**src/rtl/snn_bridge_pkg.sv**
```systemverilog
// Shared constants, marker FSM state type and marker word builder for the
// AXI4-Stream <-> SNN core spike bridge.
package snn_bridge_pkg;

  localparam int MARKER_BIT     = 31;
  localparam int ID_LSB         = 16;
  localparam int STEP_W         = 16;
  localparam int CNT_W          = 32;

  localparam int ERR_ID_RANGE   = 0;
  localparam int ERR_MARKER_OVR = 1;
  localparam int ERR_RSVD       = 2;

  typedef enum logic {
    MK_IDLE    = 1'b0,
    MK_PENDING = 1'b1
  } marker_state_e;

  function automatic logic [31:0] marker_word(input logic [STEP_W-1:0] step);
    marker_word             = '0;
    marker_word[MARKER_BIT] = 1'b1;
    marker_word[STEP_W-1:0] = step;
  endfunction

endpackage

```
**src/rtl/snn_axis_spike_bridge_if.sv**
```systemverilog
// 32-bit AXI4-Stream bundle; master drives data/valid/last, slave drives ready.
interface snn_axis_spike_bridge_if;

  logic [31:0] TDATA;
  logic        TVALID;
  logic        TREADY;
  logic        TLAST;

  modport master (output TDATA, output TVALID, output TLAST, input TREADY);
  modport slave  (input TDATA, input TVALID, input TLAST, output TREADY);

endinterface

```
**src/rtl/spike_sync_fifo.sv**
```systemverilog
// Single-clock FIFO with pointer-based full/empty; the head word is read from
// registered storage, so a word pushed in cycle N is visible in cycle N+1.
module spike_sync_fifo #(
  parameter int WIDTH = 18,
  parameter int DEPTH = 16
) (
  input  logic             clk,
  input  logic             rst_n,
  input  logic             push_i,
  input  logic [WIDTH-1:0] wdata_i,
  input  logic             pop_i,
  output logic [WIDTH-1:0] rdata_o,
  output logic             full_o,
  output logic             empty_o
);

  localparam int AW = $clog2(DEPTH);

  logic [WIDTH-1:0] mem_q [DEPTH];
  logic [AW:0]      wr_ptr_q;
  logic [AW:0]      rd_ptr_q;
  logic             push_en;
  logic             pop_en;

  assign empty_o = (wr_ptr_q == rd_ptr_q);
  assign full_o  = (wr_ptr_q[AW] != rd_ptr_q[AW]) &&
                   (wr_ptr_q[AW-1:0] == rd_ptr_q[AW-1:0]);
  assign push_en = push_i && !full_o;
  assign pop_en  = pop_i && !empty_o;

  // NOTE: sequential state uses non-blocking assignments so every register
  // samples its inputs from the same pre-edge values.
  always_ff @(posedge clk or negedge rst_n) begin
    if (!rst_n) begin
      wr_ptr_q <= '0;
      rd_ptr_q <= '0;
    end else begin
      if (push_en) wr_ptr_q <= wr_ptr_q + (AW+1)'(1);
      if (pop_en)  rd_ptr_q <= rd_ptr_q + (AW+1)'(1);
    end
  end

  // NOTE: storage is deliberately not reset; the pointers alone decide which
  // entries are live, so the array can map onto plain RAM.
  always_ff @(posedge clk) begin
    if (push_en) mem_q[wr_ptr_q[AW-1:0]] <= wdata_i;
  end

  assign rdata_o = mem_q[rd_ptr_q[AW-1:0]];

endmodule

```
**src/rtl/snn_axis_spike_bridge.sv**
```systemverilog
// AXI4-Stream to SNN core spike bridge: ingress/egress FIFOs, neuron ID range
// check, per-timestep egress marker framing, spike counters and sticky errors.
module snn_axis_spike_bridge
  import snn_bridge_pkg::*;
#(
  parameter int NEURON_ID_W = 10,
  parameter int WEIGHT_W    = 8,
  parameter int NUM_NEURONS = 1024,
  parameter int IN_DEPTH    = 16,
  parameter int OUT_DEPTH   = 32
) (
  input  logic                       ap_clk,
  input  logic                       ap_rst_n,
  snn_axis_spike_bridge_if.slave     s_axis_spikes,
  snn_axis_spike_bridge_if.master    m_axis_spikes,
  output logic                       spike_in_valid,
  input  logic                       spike_in_ready,
  output logic [NEURON_ID_W-1:0]     spike_in_neuron_id,
  output logic [WEIGHT_W-1:0]        spike_in_weight,
  input  logic                       spike_out_valid,
  output logic                       spike_out_ready,
  input  logic [NEURON_ID_W-1:0]     spike_out_neuron_id,
  input  logic [WEIGHT_W-1:0]        spike_out_weight,
  input  logic                       timestep_end,
  output logic                       timestep_tick,
  input  logic                       clear_counters,
  output logic [CNT_W-1:0]           in_spike_count,
  output logic [CNT_W-1:0]           out_spike_count,
  output logic [STEP_W-1:0]          step_count,
  output logic [2:0]                 err_status
);

  localparam int CORE_W = NEURON_ID_W + WEIGHT_W;
  localparam int EG_W   = 33;

  // Holds both ready outputs low for the first cycle out of reset.
  logic ready_q;

  // ---------------- ingress ----------------
  logic [NEURON_ID_W-1:0] rx_id;
  logic [WEIGHT_W-1:0]    rx_weight;
  logic                   rx_accept, rx_marker, rx_in_range, rx_push, rx_err;
  logic                   in_full, in_empty;
  logic [CORE_W-1:0]      in_rdata;
  logic                   tick_q;
  logic                   unused_rx;

  assign rx_id       = s_axis_spikes.TDATA[ID_LSB +: NEURON_ID_W];
  assign rx_weight   = s_axis_spikes.TDATA[0 +: WEIGHT_W];
  assign rx_marker   = s_axis_spikes.TDATA[MARKER_BIT];
  assign rx_accept   = s_axis_spikes.TVALID && s_axis_spikes.TREADY;
  assign rx_in_range = (32'(rx_id) < 32'(NUM_NEURONS));
  assign rx_push     = rx_accept && !rx_marker && rx_in_range;
  assign rx_err      = rx_accept && !rx_marker && !rx_in_range;
  assign unused_rx   = ^{s_axis_spikes.TLAST, s_axis_spikes.TDATA};

  assign s_axis_spikes.TREADY = ready_q && !in_full;

  spike_sync_fifo #(.WIDTH(CORE_W), .DEPTH(IN_DEPTH)) u_in_fifo (
    .clk     (ap_clk),
    .rst_n   (ap_rst_n),
    .push_i  (rx_push),
    .wdata_i ({rx_id, rx_weight}),
    .pop_i   (spike_in_valid && spike_in_ready),
    .rdata_o (in_rdata),
    .full_o  (in_full),
    .empty_o (in_empty)
  );

  assign spike_in_valid     = !in_empty;
  assign spike_in_neuron_id = in_rdata[WEIGHT_W +: NEURON_ID_W];
  assign spike_in_weight    = in_rdata[0 +: WEIGHT_W];
  assign timestep_tick      = tick_q;

  // ---------------- egress + marker FSM ----------------
  marker_state_e      state_q, state_d;
  logic               marker_write, tx_spike, err_ovr;
  logic [EG_W-1:0]    tx_word, out_rdata;
  logic               out_full, out_empty;
  logic [STEP_W-1:0]  step_q, step_d;

  assign spike_out_ready = ready_q && !out_full && (state_q == MK_IDLE);
  assign tx_spike        = spike_out_valid && spike_out_ready;
  assign err_ovr         = timestep_end && (state_q == MK_PENDING);

  // NOTE: every signal assigned in a combinational block gets a default
  // first, so no path leaves it unassigned and no latch is inferred.
  always_comb begin
    state_d      = state_q;
    marker_write = 1'b0;
    unique case (state_q)
      MK_IDLE:    if (timestep_end) state_d = MK_PENDING;
      MK_PENDING: if (!out_full) begin
        marker_write = 1'b1;
        state_d      = MK_IDLE;
      end
    endcase
  end

  always_comb begin
    tx_word = '0;
    if (marker_write) begin
      tx_word = {1'b1, marker_word(step_q)};
    end else begin
      tx_word[ID_LSB +: NEURON_ID_W] = spike_out_neuron_id;
      tx_word[0 +: WEIGHT_W]         = spike_out_weight;
    end
  end

  spike_sync_fifo #(.WIDTH(EG_W), .DEPTH(OUT_DEPTH)) u_out_fifo (
    .clk     (ap_clk),
    .rst_n   (ap_rst_n),
    .push_i  (tx_spike || marker_write),
    .wdata_i (tx_word),
    .pop_i   (m_axis_spikes.TVALID && m_axis_spikes.TREADY),
    .rdata_o (out_rdata),
    .full_o  (out_full),
    .empty_o (out_empty)
  );

  assign m_axis_spikes.TVALID = !out_empty;
  assign m_axis_spikes.TDATA  = out_rdata[31:0];
  assign m_axis_spikes.TLAST  = out_rdata[32] && !out_empty;

  // ---------------- counters and sticky errors ----------------
  logic [CNT_W-1:0] in_cnt_q, in_cnt_d, out_cnt_q, out_cnt_d;
  logic [1:0]       err_q, err_d;

  always_comb begin
    in_cnt_d  = in_cnt_q;
    out_cnt_d = out_cnt_q;
    step_d    = step_q;
    err_d     = err_q;
    if (rx_push)      in_cnt_d  = in_cnt_q + 1'b1;
    if (tx_spike)     out_cnt_d = out_cnt_q + 1'b1;
    if (marker_write) step_d    = step_q + 1'b1;
    if (rx_err)       err_d[ERR_ID_RANGE]   = 1'b1;
    if (err_ovr)      err_d[ERR_MARKER_OVR] = 1'b1;
    // Clearing wins over any same-cycle increment or error.
    if (clear_counters) begin
      in_cnt_d  = '0;
      out_cnt_d = '0;
      step_d    = '0;
      err_d     = '0;
    end
  end

  always_ff @(posedge ap_clk or negedge ap_rst_n) begin
    if (!ap_rst_n) begin
      ready_q   <= 1'b0;
      tick_q    <= 1'b0;
      state_q   <= MK_IDLE;
      in_cnt_q  <= '0;
      out_cnt_q <= '0;
      step_q    <= '0;
      err_q     <= '0;
    end else begin
      ready_q   <= 1'b1;
      tick_q    <= rx_accept && rx_marker;
      state_q   <= state_d;
      in_cnt_q  <= in_cnt_d;
      out_cnt_q <= out_cnt_d;
      step_q    <= step_d;
      err_q     <= err_d;
    end
  end

  assign in_spike_count                          = in_cnt_q;
  assign out_spike_count                         = out_cnt_q;
  assign step_count                              = step_q;
  assign err_status[ERR_MARKER_OVR:ERR_ID_RANGE] = err_q;
  assign err_status[ERR_RSVD]                    = 1'b0;

endmodule

```
**src/flat_wrapper.sv**
```systemverilog
// flat-port wrapper written by rule: the top's interface ports become plain ports
module snn_axis_spike_bridge_flat import snn_bridge_pkg::*;
#(
  parameter int NEURON_ID_W = 10,
  parameter int WEIGHT_W    = 8,
  parameter int NUM_NEURONS = 1024,
  parameter int IN_DEPTH    = 16,
  parameter int OUT_DEPTH   = 32
)
  (ap_clk, ap_rst_n, spike_in_valid, spike_in_ready, spike_in_neuron_id, spike_in_weight, spike_out_valid, spike_out_ready, spike_out_neuron_id, spike_out_weight, timestep_end, timestep_tick, clear_counters, in_spike_count, out_spike_count, step_count, err_status, s_axis_spikes_TDATA, s_axis_spikes_TVALID, s_axis_spikes_TLAST, s_axis_spikes_TREADY, m_axis_spikes_TDATA, m_axis_spikes_TVALID, m_axis_spikes_TLAST, m_axis_spikes_TREADY);
  snn_axis_spike_bridge_if s_axis_spikes_i ();
  snn_axis_spike_bridge_if m_axis_spikes_i ();
  input  logic ap_clk;
  input  logic ap_rst_n;
  output logic spike_in_valid;
  input  logic spike_in_ready;
  output logic [NEURON_ID_W-1:0] spike_in_neuron_id;
  output logic [WEIGHT_W-1:0] spike_in_weight;
  input  logic spike_out_valid;
  output logic spike_out_ready;
  input  logic [NEURON_ID_W-1:0] spike_out_neuron_id;
  input  logic [WEIGHT_W-1:0] spike_out_weight;
  input  logic timestep_end;
  output logic timestep_tick;
  input  logic clear_counters;
  output logic [CNT_W-1:0] in_spike_count;
  output logic [CNT_W-1:0] out_spike_count;
  output logic [STEP_W-1:0] step_count;
  output logic [2:0] err_status;
  input wire logic [$bits(s_axis_spikes_i.TDATA)-1:0] s_axis_spikes_TDATA;
  input wire logic [$bits(s_axis_spikes_i.TVALID)-1:0] s_axis_spikes_TVALID;
  input wire logic [$bits(s_axis_spikes_i.TLAST)-1:0] s_axis_spikes_TLAST;
  output wire logic [$bits(s_axis_spikes_i.TREADY)-1:0] s_axis_spikes_TREADY;
  output wire logic [$bits(m_axis_spikes_i.TDATA)-1:0] m_axis_spikes_TDATA;
  output wire logic [$bits(m_axis_spikes_i.TVALID)-1:0] m_axis_spikes_TVALID;
  output wire logic [$bits(m_axis_spikes_i.TLAST)-1:0] m_axis_spikes_TLAST;
  input wire logic [$bits(m_axis_spikes_i.TREADY)-1:0] m_axis_spikes_TREADY;
  assign s_axis_spikes_i.TDATA = s_axis_spikes_TDATA;
  assign s_axis_spikes_i.TVALID = s_axis_spikes_TVALID;
  assign s_axis_spikes_i.TLAST = s_axis_spikes_TLAST;
  assign s_axis_spikes_TREADY = s_axis_spikes_i.TREADY;
  assign m_axis_spikes_TDATA = m_axis_spikes_i.TDATA;
  assign m_axis_spikes_TVALID = m_axis_spikes_i.TVALID;
  assign m_axis_spikes_TLAST = m_axis_spikes_i.TLAST;
  assign m_axis_spikes_i.TREADY = m_axis_spikes_TREADY;
  snn_axis_spike_bridge #(.NEURON_ID_W(NEURON_ID_W), .WEIGHT_W(WEIGHT_W), .NUM_NEURONS(NUM_NEURONS), .IN_DEPTH(IN_DEPTH), .OUT_DEPTH(OUT_DEPTH)) u_core (.ap_clk(ap_clk), .ap_rst_n(ap_rst_n), .s_axis_spikes(s_axis_spikes_i), .m_axis_spikes(m_axis_spikes_i), .spike_in_valid(spike_in_valid), .spike_in_ready(spike_in_ready), .spike_in_neuron_id(spike_in_neuron_id), .spike_in_weight(spike_in_weight), .spike_out_valid(spike_out_valid), .spike_out_ready(spike_out_ready), .spike_out_neuron_id(spike_out_neuron_id), .spike_out_weight(spike_out_weight), .timestep_end(timestep_end), .timestep_tick(timestep_tick), .clear_counters(clear_counters), .in_spike_count(in_spike_count), .out_spike_count(out_spike_count), .step_count(step_count), .err_status(err_status));
endmodule
```
**config.mk**
```make
export PLATFORM = ihp-sg13g2
export DESIGN_NAME = snn_axis_spike_bridge_flat
export DESIGN_NICKNAME = d
export VERILOG_FILES = /design/src/rtl/snn_bridge_pkg.sv /design/src/rtl/snn_axis_spike_bridge_if.sv /design/src/rtl/spike_sync_fifo.sv /design/src/rtl/snn_axis_spike_bridge.sv /design/src/flat_wrapper.sv
export SDC_FILE = /design/constraint.sdc
export NUM_CORES = 1
export LEC_CHECK = 0
export BUFFER_PORTS_ARGS = -buffer_cell sg13g2_buf_2
export CAP_MARGIN = 30
export CORE_AREA = 25 25 470 473
export CTS_BUF_LIST = sg13g2_buf_2
export CTS_CLUSTER_SIZE = 6
export DETAILED_ROUTE_END_ITERATION = 8
export DIE_AREA = 0 0 495 498
export GPL_TIMING_DRIVEN = 0
export PLACE_DENSITY = 0.76
export SLEW_MARGIN = 40
export SYNTH_ARGS = -nofsm -noshare
export SYNTH_HDL_FRONTEND = slang
export SYNTH_SLANG_ARGS = --single-unit
```
**constraint.sdc**
```tcl
create_clock -name ap_clk -period 1.4 [get_ports ap_clk]
set_clock_uncertainty 0.05 [all_clocks]
set_input_delay 0 -clock ap_clk [delete_from_list [all_inputs] [get_ports ap_clk]]
set_output_delay 0 -clock ap_clk [all_outputs]
set_load 0.02 [all_outputs]
```
**ihp-sg13g2_excerpts/config.mk**
```make
# Excerpt of ihp-sg13g2/config.mk
# A value set with ?= is a default, which the design's own settings replace.
export DONT_USE_CELLS += \
sg13g2_lgcp_1 \
sg13g2_sighold \
sg13g2_slgcp_1 \
sg13g2_dfrbp_2
export IO_PLACER_V ?= Metal2
export IO_PLACER_H ?= Metal3
export CORE_MARGIN ?= 17.5
export PLACE_DENSITY ?= 0.65
export MIN_ROUTING_LAYER    ?= Metal2
export MAX_ROUTING_LAYER    ?= Metal5
```
**ihp-sg13g2_excerpts/tech.lef**
```lef
# Excerpt of ihp-sg13g2/lef/sg13g2_tech.lef
LAYER Metal1
  TYPE ROUTING ;
  DIRECTION HORIZONTAL ;
  PITCH 0.42 ;
  WIDTH 0.16 ;
END Metal1
LAYER Metal2
  TYPE ROUTING ;
  DIRECTION VERTICAL ;
  PITCH 0.48 ;
  WIDTH 0.20 ;
END Metal2
LAYER Metal3
  TYPE ROUTING ;
  DIRECTION HORIZONTAL ;
  PITCH 0.42 ;
  WIDTH 0.20 ;
END Metal3
LAYER Metal4
  TYPE ROUTING ;
  DIRECTION VERTICAL ;
  PITCH 0.48 ;
  WIDTH 0.20 ;
END Metal4
LAYER Metal5
  TYPE ROUTING ;
  DIRECTION HORIZONTAL ;
  PITCH 0.42 ;
  WIDTH 0.20 ;
END Metal5
# Excerpt of ihp-sg13g2/lef/sg13g2_stdcell.lef
SITE CoreSite
  CLASS CORE ;
  SIZE 0.48 BY 3.78 ;
END CoreSite
```
**ihp-sg13g2_excerpts/setRC.tcl**
```tcl
# Excerpt of ihp-sg13g2/setRC.tcl
# Resistance in kohm and capacitance in pF, per um of wire. Final timing uses extracted values instead.
set_layer_rc -layer Metal2 -resistance 2.53519E-03 -capacitance 1.69121E-04
set_layer_rc -layer Metal3 -resistance 1.54329E-03 -capacitance 1.82832E-04
set_layer_rc -layer Metal4 -resistance 6.31424E-04 -capacitance 1.66454E-04
set_layer_rc -layer Metal5 -resistance 6.84051E-04 -capacitance 8.57431E-05
set_wire_rc -signal -resistance 2.07259E-03 -capacitance 1.73072E-04
set_wire_rc -clock -resistance 2.48603E-03 -capacitance 1.44812E-04
```
**ihp-sg13g2_excerpts/cells.lib**
```liberty
/* Parts of the Liberty data used for synthesis and timing (excerpt, values as in the source).
   Cells: for some kinds of gate, the type with the most instances after synthesis of the first run.
   Some cells of the worst setup path after synthesis of the first run are included. Some of that
   path's arcs have their delay table, with only the index points near the path's slews and loads.
   Where several tables fit an arc's edges, the slowest sets its delay; tables that set no delay on
   this path are left out. Other cells, attributes and tables are omitted. */
/* ihp-sg13g2/lib/sg13g2_stdcell_typ_1p20V_25C.lib */
library (sg13g2_stdcell_typ_1p20V_25C) {
  delay_model : table_lookup;
  capacitive_load_unit (1,pf);
  leakage_power_unit : "1pW";
  time_unit : "1ns";
  voltage_unit : "1V";
  nom_temperature : 25;
  nom_voltage : 1.2;
  operating_conditions (sg13g2_stdcell_typ_1p20V_25C) {
    process : 1;
    temperature : 25;
    voltage : 1.2;
  }
  lu_table_template (TIMING_DELAY_7x7ds1) {
    variable_1 : input_net_transition;
    variable_2 : total_output_net_capacitance;
  }
  cell (sg13g2_and3_2) {
    area : 12.7008;
    pin (X) {
      direction : "output";
      function : "(A*B*C)";
      timing () {
        related_pin : "C";
        timing_sense : positive_unate;
        timing_type : combinational;
        cell_rise (TIMING_DELAY_7x7ds1) {
          index_1 ("0.0186, 0.0966");
          index_2 ("0.001, 0.0468");
          values ( \
            "0.125011, 0.213921", \
            "0.155033, 0.24422" \
          );
        }
      }
    }
    pin (A) {
      direction : "input";
      capacitance : 0.00255446;
    }
    pin (B) {
      direction : "input";
      capacitance : 0.00252396;
    }
    pin (C) {
      direction : "input";
      capacitance : 0.00252784;
    }
  }
  cell (sg13g2_buf_2) {
    area : 9.072;
    pin (X) {
      direction : "output";
      function : "A";
      timing () {
        related_pin : "A";
        timing_sense : positive_unate;
        timing_type : combinational;
        cell_rise (TIMING_DELAY_7x7ds1) {
          index_1 ("0.0186, 0.0966, 0.174");
          index_2 ("0.001, 0.0468, 0.078");
          values ( \
            "0.0560683, 0.126202, 0.169967", \
            "0.0935084, 0.164723, 0.20844", \
            "0.117733, 0.190429, 0.234213" \
          );
        }
        cell_fall (TIMING_DELAY_7x7ds1) {
          index_1 ("0.0186, 0.0966");
          index_2 ("0.001, 0.0468");
          values ( \
            "0.0610477, 0.122568", \
            "0.0973287, 0.160149" \
          );
        }
      }
    }
    pin (A) {
      direction : "input";
      capacitance : 0.00261926;
    }
  }
  cell (sg13g2_dfrbpq_1) {
    area : 48.9888;
    cell_leakage_power : 510.516;
    pin (Q) {
      direction : "output";
      function : "IQ";
      timing () {
        related_pin : "CLK";
        timing_sense : non_unate;
        timing_type : rising_edge;
        cell_rise (TIMING_DELAY_7x7ds1) {
          index_1 ("0.0186, 0.0966");
          index_2 ("0.0234, 0.039, 0.0648");
          values ( \
            "0.221556, 0.264872, 0.336742", \
            "0.259702, 0.303134, 0.374646" \
          );
        }
      }
    }
    pin (CLK) {
      direction : "input";
      capacitance : 0.00276968;
    }
    pin (D) {
      direction : "input";
      capacitance : 0.00141962;
    }
    pin (RESET_B) {
      direction : "input";
      capacitance : 0.00508666;
    }
    ff (IQ,IQN) {
      clear : "RESET_B'";
      clocked_on : "CLK";
      next_state : "D";
    }
  }
  cell (sg13g2_mux2_1) {
    area : 18.144;
    cell_leakage_power : 246.339;
    pin (X) {
      direction : "output";
      function : "(!S*A0)+(S*A1)";
      timing () {
        related_pin : "S";
        timing_sense : negative_unate;
        timing_type : combinational;
        when : "(A0 * !A1)";
        cell_fall (TIMING_DELAY_7x7ds1) {
          index_1 ("0.0966, 0.174");
          index_2 ("0.001, 0.0234");
          values ( \
            "0.171992, 0.237997", \
            "0.193266, 0.259153" \
          );
        }
      }
    }
    pin (A0) {
      direction : "input";
      capacitance : 0.00278055;
    }
    pin (A1) {
      direction : "input";
      capacitance : 0.00288461;
    }
    pin (S) {
      direction : "input";
      capacitance : 0.00505031;
    }
  }
  cell (sg13g2_nand2_1) {
    area : 7.2576;
    cell_leakage_power : 81.2456;
    pin (Y) {
      direction : "output";
      function : "!(A*B)";
    }
    pin (A) {
      direction : "input";
      capacitance : 0.00288593;
    }
    pin (B) {
      direction : "input";
      capacitance : 0.00297812;
    }
  }
  cell (sg13g2_nand4_1) {
    area : 10.8864;
    pin (Y) {
      direction : "output";
      function : "!(A*B*C*D)";
      timing () {
        related_pin : "B";
        timing_sense : negative_unate;
        timing_type : combinational;
        cell_fall (TIMING_DELAY_7x7ds1) {
          index_1 ("0.0186, 0.0966, 0.174");
          index_2 ("0.001, 0.0234");
          values ( \
            "0.0712232, 0.249198", \
            "0.0971045, 0.281225", \
            "0.115536, 0.311595" \
          );
        }
      }
    }
    pin (A) {
      direction : "input";
      capacitance : 0.00287103;
    }
    pin (B) {
      direction : "input";
      capacitance : 0.00301034;
    }
    pin (C) {
      direction : "input";
      capacitance : 0.00302907;
    }
    pin (D) {
      direction : "input";
      capacitance : 0.00299934;
    }
  }
  cell (sg13g2_nor3_1) {
    area : 9.072;
    pin (Y) {
      direction : "output";
      function : "!(A+B+C)";
      timing () {
        related_pin : "B";
        timing_sense : negative_unate;
        timing_type : combinational;
        cell_rise (TIMING_DELAY_7x7ds1) {
          index_1 ("0.0186, 0.0966");
          index_2 ("0.001, 0.0234");
          values ( \
            "0.0713288, 0.270165", \
            "0.0964829, 0.298894" \
          );
        }
      }
    }
    pin (A) {
      direction : "input";
      capacitance : 0.00301098;
    }
    pin (B) {
      direction : "input";
      capacitance : 0.00302226;
    }
    pin (C) {
      direction : "input";
      capacitance : 0.00289876;
    }
  }
  cell (sg13g2_o21ai_1) {
    area : 9.072;
    cell_leakage_power : 126.64;
    pin (Y) {
      direction : "output";
      function : "!((A1+A2)*B1)";
    }
    pin (A1) {
      direction : "input";
      capacitance : 0.00337155;
    }
    pin (A2) {
      direction : "input";
      capacitance : 0.0033406;
    }
    pin (B1) {
      direction : "input";
      capacitance : 0.00320963;
    }
  }
}
```
# Use of the excerpt's cells after synthesis of the first run
# synth_cells_by_type
cell,count,area_um2
dfrbpq_1,1258,61627.9
mux2_1,839,15222.8
o21ai_1,515,4672.1
nand2_1,482,3498.2
buf_2,119,1079.6
nor3_1,40,362.9
nand4_1,24,261.3
and3_2,7,88.9
other types (28),1218,23235.7
total,4502,110049.3

# Cell delays on the worst setup path before layout of the first run
# OpenSTA, ideal clock, no wires.
# synth_path_start
kind,flip-flop to flip-flop
launch_clock_arrival_ns,0.0000
# synth_path_arcs
cell,arc,edge_in_out,input_slew_ns,fanout,load_cap_pF,cell_delay_ns
dfrbpq_1,CLK -> Q,rise -> rise,0.0000,2,0.0239,0.2137
buf_4,A -> X,rise -> rise,0.1050,5,0.0150,0.1274
and4_1,B -> X,rise -> rise,0.0359,1,0.0027,0.1403
buf_2,A -> X,rise -> rise,0.0387,4,0.0117,0.0822
and3_2,C -> X,rise -> rise,0.0366,1,0.0027,0.1352
buf_2,A -> X,rise -> rise,0.0361,3,0.0093,0.0772
nand4_1,B -> Y,rise -> fall,0.0318,1,0.0026,0.0882
buf_2,A -> X,fall -> fall,0.0789,6,0.0224,0.1184
buf_8,A -> X,fall -> fall,0.0481,10,0.0286,0.0869
nor3_1,B -> Y,fall -> rise,0.0272,1,0.0051,0.1105
mux2_1,S -> X,rise -> fall,0.1107,1,0.0014,0.1771
# synth_capture
arrival_time_ns,1.3571
required_time_ns,1.2282
slack_ns,-0.1289

==> summary.txt, run 1 <==
RSZ-0062 raised after global routing = yes
Total die area = 247000 sq um
VDD IR max = 19.0 mV
Highest net fanout along the worst path = 7
Grt total ovfl = 0
Mean routed wirelength per cell = 40.5 microns
First-pass detailed-route iteration total = 5
Class of the worst hold path = input port to flip-flop
Slowest stage cell on the critical path = dfrbpq_2
End of the worst register-to-register path = u_core.u_out_fifo.mem_q[1][25]
CTS Root Cell = buf_2
Setup slack on the worst flop-to-flop path = -920 ps
Static leakage power = 4810 nW
Main combinational cell family by area after synthesis = multiplexers
Total power per unit cell area = 879 nW/um^2
Endpoint kind of the worst setup timing path = primary output
GP Congestion = 0.498
Top-level I/O count = 198
Maximum number of pins on one net before global-route repair = 17
Seq/Total Area, Yosys = 0.560
Mux cell area share after synthesis = 0.252
Area Growth Syn to Fin = 29.1%
Antenna violations before repair = 1
Number of global-route vias before repair = 43.6k
Required time at the worst-slack endpoint = 1350 ps
Violated checks = fanout limit, setup timing
Maximum clock rate = 0.419 GHz
Number of synthesized register bits = 1258
TritonCTS clock tree = done
Largest delay contributor family on the critical path = buffers and inverters
Fin. Hold Viols = 0
Combinational Power Share = 0.357
Fraction of the mapped netlist area in compound gates = 0.0488
Die Wd = 495 microns
Clock H-tree levels = 6
Worst setup margin = -985 ps
Via count = 45.1k
Global-route usage over all layers = 0.138
# setup viols final = 1298
Worst r2r path cells = 15
Share of cells above drive strength 1 = 0.214
Violation count after the first detailed-routing iteration = 3575
Switching pwr = 0.0315 W
Sort of element at the start of the critical path = flip-flop
Post-route antenna net violation count = 0
Basic-gate share of the synthesized area counting and, or, nand and nor cells = 0.0635
Ratio of final minimum period to clock period = 1.70
Wire length of the first global-routing pass = 378 mm
Worst path buffer plus inverter count = 6
Final Max Slew Viols = 0
Most common cell type on the critical path = buf_16
Worst Setup EP = m_axis_spikes_TDATA[0]
Worst path cell trace = buf_16, buf_16, buf_16, buf_16, buf_16, mux4_1, mux2_1, a22oi_1, o21ai_1, buf_2
Vertical extent of the die = 498 microns
Unique masters post-synth = 36
Count of warnings emitted by yosys = 1
Synthesized instance count = 4502
Vias per std cell = 6.38
Final HPWL from detailed placement = 212 mm
Row cnt = 118
Run status = finished with violations
Num CTS Buffers = 377
Clock Tree Buf Depth = 4
Clock-pin slew on the worst setup and hold paths = 70 ps
IO Port Bufs = 157
Internal cell power = 0.0933 W
Proportion of total power due to net switching = 0.253
Final nets = 6937
Total Metal4 wirelength after detailed routing = 22.0 mm
Well-Tap Cells = 0
Worst reg2reg startpoint = u_core.u_out_fifo.rd_ptr_q[2]
Routed wire length on Metal3 = 117 mm
Pins over their fanout limit = 1
Flop pwr share = 0.516
Post-layout minimum cycle time = 2380 ps
Number of remaining DRC errors = 0
Headroom to the max-slew limit = 0.841
Data arrival time of the worst path = 2330 ps
Clk sink count = 1258
Transition at the pin with the smallest max-transition slack = 398 ps
Floorplan core area = 198000 sq um
Count of maximum capacitance violations = 0
Clk Latency, worst-skew pair = 840 ps
Mean cell area of the mapped netlist = 24.4 sq um
Post-Synthesis Cell Area = 110000 sq um
Area share of the largest cell type after synthesis = 0.560
Worst setup path class = flip-flop to primary output
Cell area after layout = 142000 sq um
Leading cell types by total area after synthesis = dfrbpq_1 56%, mux2_1 14%, mux4_1 11%
Leading area contributor after synthesis = dfrbpq_1
DRT Metal2 WL = 147 mm
Number of gates on the worst path with buffers counted = 10
Total design power = 0.125 W
Beginning of the critical path = u_core.u_out_fifo.rd_ptr_q[0]
Post-DP Area = 123000 sq um
Area share of xor/xnor cells in the synthesized design = 0.00528
Routed wire length = 286 mm
Sum of negative setup slack = -779140 ps
Proportion of power drawn by the clock network = 0.127
Initial Util = 0.555
Delay contributed by the slowest stage of the critical path = 220 ps
## worst min path at each step
stage,cells after the start,end,from,slack (ps)
after floorplan,1,u_core.timestep_tick,s_axis_spikes_TVALID,40
after global placement,2,u_core.timestep_tick,s_axis_spikes_TVALID,110
after detailed placement,2,u_core.timestep_tick,s_axis_spikes_TVALID,120
after CTS,4,u_core.timestep_tick,s_axis_spikes_TDATA[31],4
after global routing,8,u_core.u_out_fifo.wr_ptr_q[3],spike_out_valid,-20
final,8,u_core.u_out_fifo.wr_ptr_q[4],spike_out_valid,80
## power groups by stage
| stage | clock [W] | combinational [W] | sequential (W) |
|---|---|---|---|
| finish | 0.0158 | 0.0446 | 0.0644 |
| global route | 0.0171 | 0.0462 | 0.0648 |
| CTS | 0.0152 | 0.0403 | 0.0640 |
| detailed placement | 0 | 0.0346 | 0.0648 |
| global placement | 0 | 0.0324 | 0.0645 |
| floorplan | 0 | 0.0250 | 0.0637 |
## logic make-up (layout without fill, tap and decap cells)
| kind of cell | Yosys count | count (layout) |
|---|---|---|
| flip-flops | 1258 | 1258 |
| multiplexers | 1168 | 1168 |
| AND/OR/NAND/NOR | 844 | 844 |
| buffers and inverters | 607 | 2010 |
| AO/OA/AOI/OAI | 583 | 583 |
| XOR/XNOR | 40 | 40 |
| other | 2 | 1163 |
## through the flow
step | util | hold slack (ps) | cells | setup WS, ps
floorplan | - | 40.5 | 5660 | -71.0
global placement | 0.606 | 115 | 5817 | -577
detailed placement | 0.621 | 122 | 6215 | -1460
CTS | 0.681 | 4.26 | 6920 | -996
global route | 0.717 | -21.9 | 7066 | -1220
finish | 0.717 | 78.3 | 7066 | -985
## placed cells by master, fill, tap and decap left out, drive strengths merged, types with 8 or more instances in the layout
master       count
nand3b          11
and3            10
nor2            87
and2            30
xor2            13
nand2b           8
nand3           29
or3             16
dfrbpq        1258
nor2b           44
nor3            40
xnor2           27
a21oi           32
nor4            31
or4             10
mux4           329
o21ai          515
inv            224
buf           1694
nand2          490
nand4           24
tiehi         1153
mux2           839
a22oi           34
dlygate4sd3     92
## Yosys cell counts, drive strengths merged
cell type / instances
dfrbpq: 1258
mux2: 839
buf: 543
o21ai: 515
nand2: 490
mux4: 329
nor2: 87
inv: 64
nor2b: 44
nor3: 40
a22oi: 34
a21oi: 32
nor4: 31
and2: 30
nand3: 29
xnor2: 27
nand4: 24
or3: 16
xor2: 13
nand3b: 11
and3: 10
or4: 10
nand2b: 8
and4: 7
or2: 7
a21o: 2
tiehi: 1
tielo: 1
## tightest hold or removal path: cells and delay by family
kind	cells	cell delay, ps
compound gates	1	140
buf+inv	4	620
simple gates	2	110
xor+xnor	1	60
## registers in the layout, indices dropped and copies added, names as in the netlist, 5 cells and up
register	cells
u_core.in_spike_count	32
u_core.out_spike_count	32
u_core.u_in_fifo.mem_q	288
u_core.step_count	16
u_core.u_in_fifo.wr_ptr_q	5
u_core.u_out_fifo.rd_ptr_q	6
u_core.u_out_fifo.mem_q	864
u_core.u_out_fifo.wr_ptr_q	6
u_core.u_in_fifo.rd_ptr_q	5
## final cells by class
cell class,instances,area [sq um]
tie,1160,8420
clock buffer,404,3670
inverter,64,356
buffer,532,10500
antenna,3,16.3
clock inverter,160,894
sequential,1258,61700
fill,7600,56200
timing repair buffer,850,15300
multi-input combinational,2635,41300
## routing by layer
metal	GRT usage	share of wire	up-vias
Metal5	0.000508	0.00048	-
Metal1	-	-	21154
Metal2	0.338	0.51	21874
Metal4	0.0150	0.077	22
Metal3	0.211	0.41	2040
## repair_timing
action | CTS | global route
hold endpoints to repair | 1021 | 4
pin swaps | 34 | 80
resized for setup | 719 | 655
hold buffers | 91 | 1
setup buffers | 56 | 151
endpoints found under the setup margin | 1301 | 1364
(Power assumes the default switching activity.)
==> run 2, diff against run 1 <==
--- a/config.mk
+++ b/config.mk
@@ -8,7 +8,7 @@
 export BUFFER_PORTS_ARGS = -buffer_cell sg13g2_buf_2
 export CAP_MARGIN = 30
 export CORE_AREA = 25 25 470 473
-export CTS_BUF_LIST = sg13g2_buf_2
+export CTS_BUF_LIST = sg13g2_buf_4 sg13g2_buf_8
 export CTS_CLUSTER_SIZE = 6
 export DETAILED_ROUTE_END_ITERATION = 8
 export DIE_AREA = 0 0 495 498
==> run 2 against run 1 <==
The flow still finishes with violations (fanout limit, setup timing); final cell count is 4.0% lower; global-route usage is 0.062 points higher; total power is 8.3% higher; sequential cell count stayed put; clock power is 57% higher; setup slack better by 220 ps; maximum frequency is 10% higher; sequential share of layout area is 0.90 points lower; routed wire length is 4.7% higher; non-clock buffer count is 2 lower; critical path type is now flip-flop to flip-flop; largest power group unchanged.
==> summary.txt, run 2 (synthesis results as in run 1) <==
Run status = finished with violations
Violated checks = fanout limit, setup timing
Clock H-tree levels = 5 (-1)
Share of cells above drive strength 1 = 0.211 (-0.00362)
Data arrival time of the worst path = 2460 ps (+130 ps)
Grt total ovfl = 0 (unchanged)
Ratio of final minimum period to clock period = 1.55 (-0.156)
Number of global-route vias before repair = 43.2k (-0.85%)
Final Max Slew Viols = 0 (unchanged)
Worst Hold Endpoint = u_core.state_q
Via count = 45.5k (+1.0%)
Sort of element at the start of the critical path = flip-flop
Worst setup path class = flip-flop to flip-flop
Die Wd = 495 microns (unchanged)
Global-route usage over all layers = 0.139 (+0.000623)
Class of the worst hold path = input port to flip-flop
Final nets = 6817 (-1.7%)
Maximum number of pins on one net before global-route repair = 17 (unchanged)
Diode count = 0 (-3)
Required time at the worst-slack endpoint = 1690 ps (+340 ps)
Number of cells traversed by the worst hold path = 3 (-5)
Clock-pin slew on the worst setup and hold paths = 30 ps (-40 ps)
TritonCTS clock tree = done
Clk sink count = 1258 (unchanged)
Well-Tap Cells = 0 (unchanged)
Post-layout minimum cycle time = 2170 ps (-219 ps)
Worst reg2reg startpoint = u_core.u_out_fifo.rd_ptr_q[1]
Count of maximum capacitance violations = 0 (unchanged)
Routed wire length = 299 mm (+4.7%)
Transition at the pin with the smallest max-transition slack = 386 ps (-11.6 ps)
Violation count after the first detailed-routing iteration = 4083 (+14%)
Setup slack on the worst flop-to-flop path = -770 ps (+150 ps)
Vias per std cell = 6.71 (+5.2%)
Largest register FFs = 864 (unchanged)
RSZ-0062 raised after global routing = yes
Total power per unit cell area = 932 nW/um^2 (+6.0%)
Headroom to the max-slew limit = 0.846 (+0.00461)
Top-level I/O count = 198 (unchanged)
Clock Tree Buf Depth = 4 (unchanged)
Worst r2r path cells = 14 (-1)
Worst hold slack = 79.5 ps (+1.26 ps)
Number of remaining DRC errors = 0 (unchanged)
Antenna violations before repair = 0 (-1)
Endpoint kind of the worst setup timing path = flip-flop
Vertical extent of the die = 498 microns (unchanged)
GP Congestion = 0.498 (unchanged)
Mean routed wirelength per cell = 44.1 microns (+9.0%)
Area Growth Syn to Fin = 31.8%
Floorplan core area = 198000 sq um (unchanged)
Clk Latency, worst-skew pair = 500 ps (-340 ps)
CTS Root Cell = buf_8
Total die area = 247000 sq um (unchanged)
IO Port Bufs = 157 (unchanged)
Worst Hold Launch = timestep_end
Row cnt = 118 (unchanged)
Highest net fanout along the worst path = 8 (+1)
Post-route antenna net violation count = 0 (unchanged)
Maximum clock rate = 0.462 GHz (+10%)
Num CTS Buffers = 259 (-31%)
Highest-count cells in the layout ignoring fill and taps = 1242 x dfrbpq_1, 1153 x tiehi, 817 x mux2_1
VDD IR max = 20.7 mV (+9.3%)
Wire length of the first global-routing pass = 380 mm (+0.39%)
End of the worst register-to-register path = u_core.u_out_fifo.mem_q[1][16]
Initial Util = 0.555 (unchanged)
Most common cell after layout, fill and taps aside = dfrbpq_1
Sum of negative setup slack = -608520 ps (+170620 ps)
# setup viols final = 1292 (-0.46%)
Static leakage power = 4800 nW (-0.16%)
Pins over their fanout limit = 1 (unchanged)
Worst setup margin = -766 ps (+219 ps)
Fin. Hold Viols = 0 (unchanged)
Final HPWL from detailed placement = 212 mm (unchanged)
First-pass detailed-route iteration total = 5 (unchanged)
[run 2: cell count changes in the layout (fill, tap and decap cells not counted), sizes merged]
cell,previous run,this run
dlygate4sd3,92,46
buf,1694,1607
inv,224,80
antennanp,3,0
[run 2: how the worst max path moves through the flow]
stage	startpoint	end	slack, ps	cells after the start
6_report	u_core.u_out_fifo.rd_ptr_q[1]	u_core.u_out_fifo.mem_q[1][16]	-770	14
5_1_grt	u_core.u_out_fifo.rd_ptr_q[0]	m_axis_spikes_TDATA[4]	-840	8
4_1_cts	u_core.u_out_fifo.rd_ptr_q[0]	m_axis_spikes_TDATA[25]	-690	10
3_5_place_dp	u_core.u_in_fifo.wr_ptr_q[0]	u_core.u_in_fifo.mem_q[0][11]	-1460	16
3_3_place_gp	u_core.u_out_fifo.rd_ptr_q[0]	m_axis_spikes_TDATA[12]	-580	7
2_1_floorplan	u_core.u_out_fifo.wr_ptr_q[0]	u_core.u_out_fifo.mem_q[3][5]	-70	11
[run 2: power by group]
part | internal (W) | total, W | switching, W
combinational | 0.0265 | 0.0453 | 0.0188
clock | 0.0143 | 0.0248 | 0.0104
sequential | 0.0613 | 0.0651 | 0.00371
[run 2: routing by layer]
layer / GRT usage / vias up / routed length [microns]
Metal4: 0.0156 / 67 / 28400
Metal5: 0.000178 / - / 493
Metal1: - / 20857 / -
Metal3: 0.212 / 2427 / 119000
Metal2: 0.339 / 22191 / 152000
[run 2: worst max-delay path: stages, from the launching register on]
cell,delay (ps)
dfrbpq_1,190
buf_8,100
xnor2_1,190
nand3_1,180
buf_8,130
buf_16,80
buf_16,70
buf_1,70
o21ai_1,320
buf_4,220
buf_16,90
buf_8,90
buf_16,90
nand2_1,60
o21ai_1,70
[run 2: timing repair]
| action | in CTS | in global routing |
|---|---|---|
| endpoints found under the setup margin | 1301 | 1302 |
| hold buffers | 46 | 0 |
| pin swaps | 41 | 112 |
| setup buffers | 114 | 146 |
| endpoints found under the hold margin | 698 | 0 |
| resized for setup | 921 | 624 |
[run 2: layout make-up]
cell class	instances	area, sq um
buffer	534	10900
clock buffer	273	6440
clock inverter	16	87.1
fill	7133	53200
inverter	64	354
multi-input combinational	2635	41300
sequential	1258	61700
tie	1160	8420
timing repair buffer	846	15900
[run 2: metrics by stage]
step | cells | util | power (W) | worst slack, ps | instance area [sq um]
2_1_floorplan | 5660 | - | 0.0887 | -71.0 | 119000
3_3_place_gp | 5817 | 0.606 | 0.0969 | -577 | 120000
3_5_place_dp | 6215 | 0.621 | 0.0995 | -1460 | 123000
4_1_cts | 6658 | 0.696 | 0.129 | -689 | 138000
5_1_grt | 6786 | 0.732 | 0.138 | -836 | 145000
6_report | 6786 | 0.732 | 0.135 | -766 | 145000
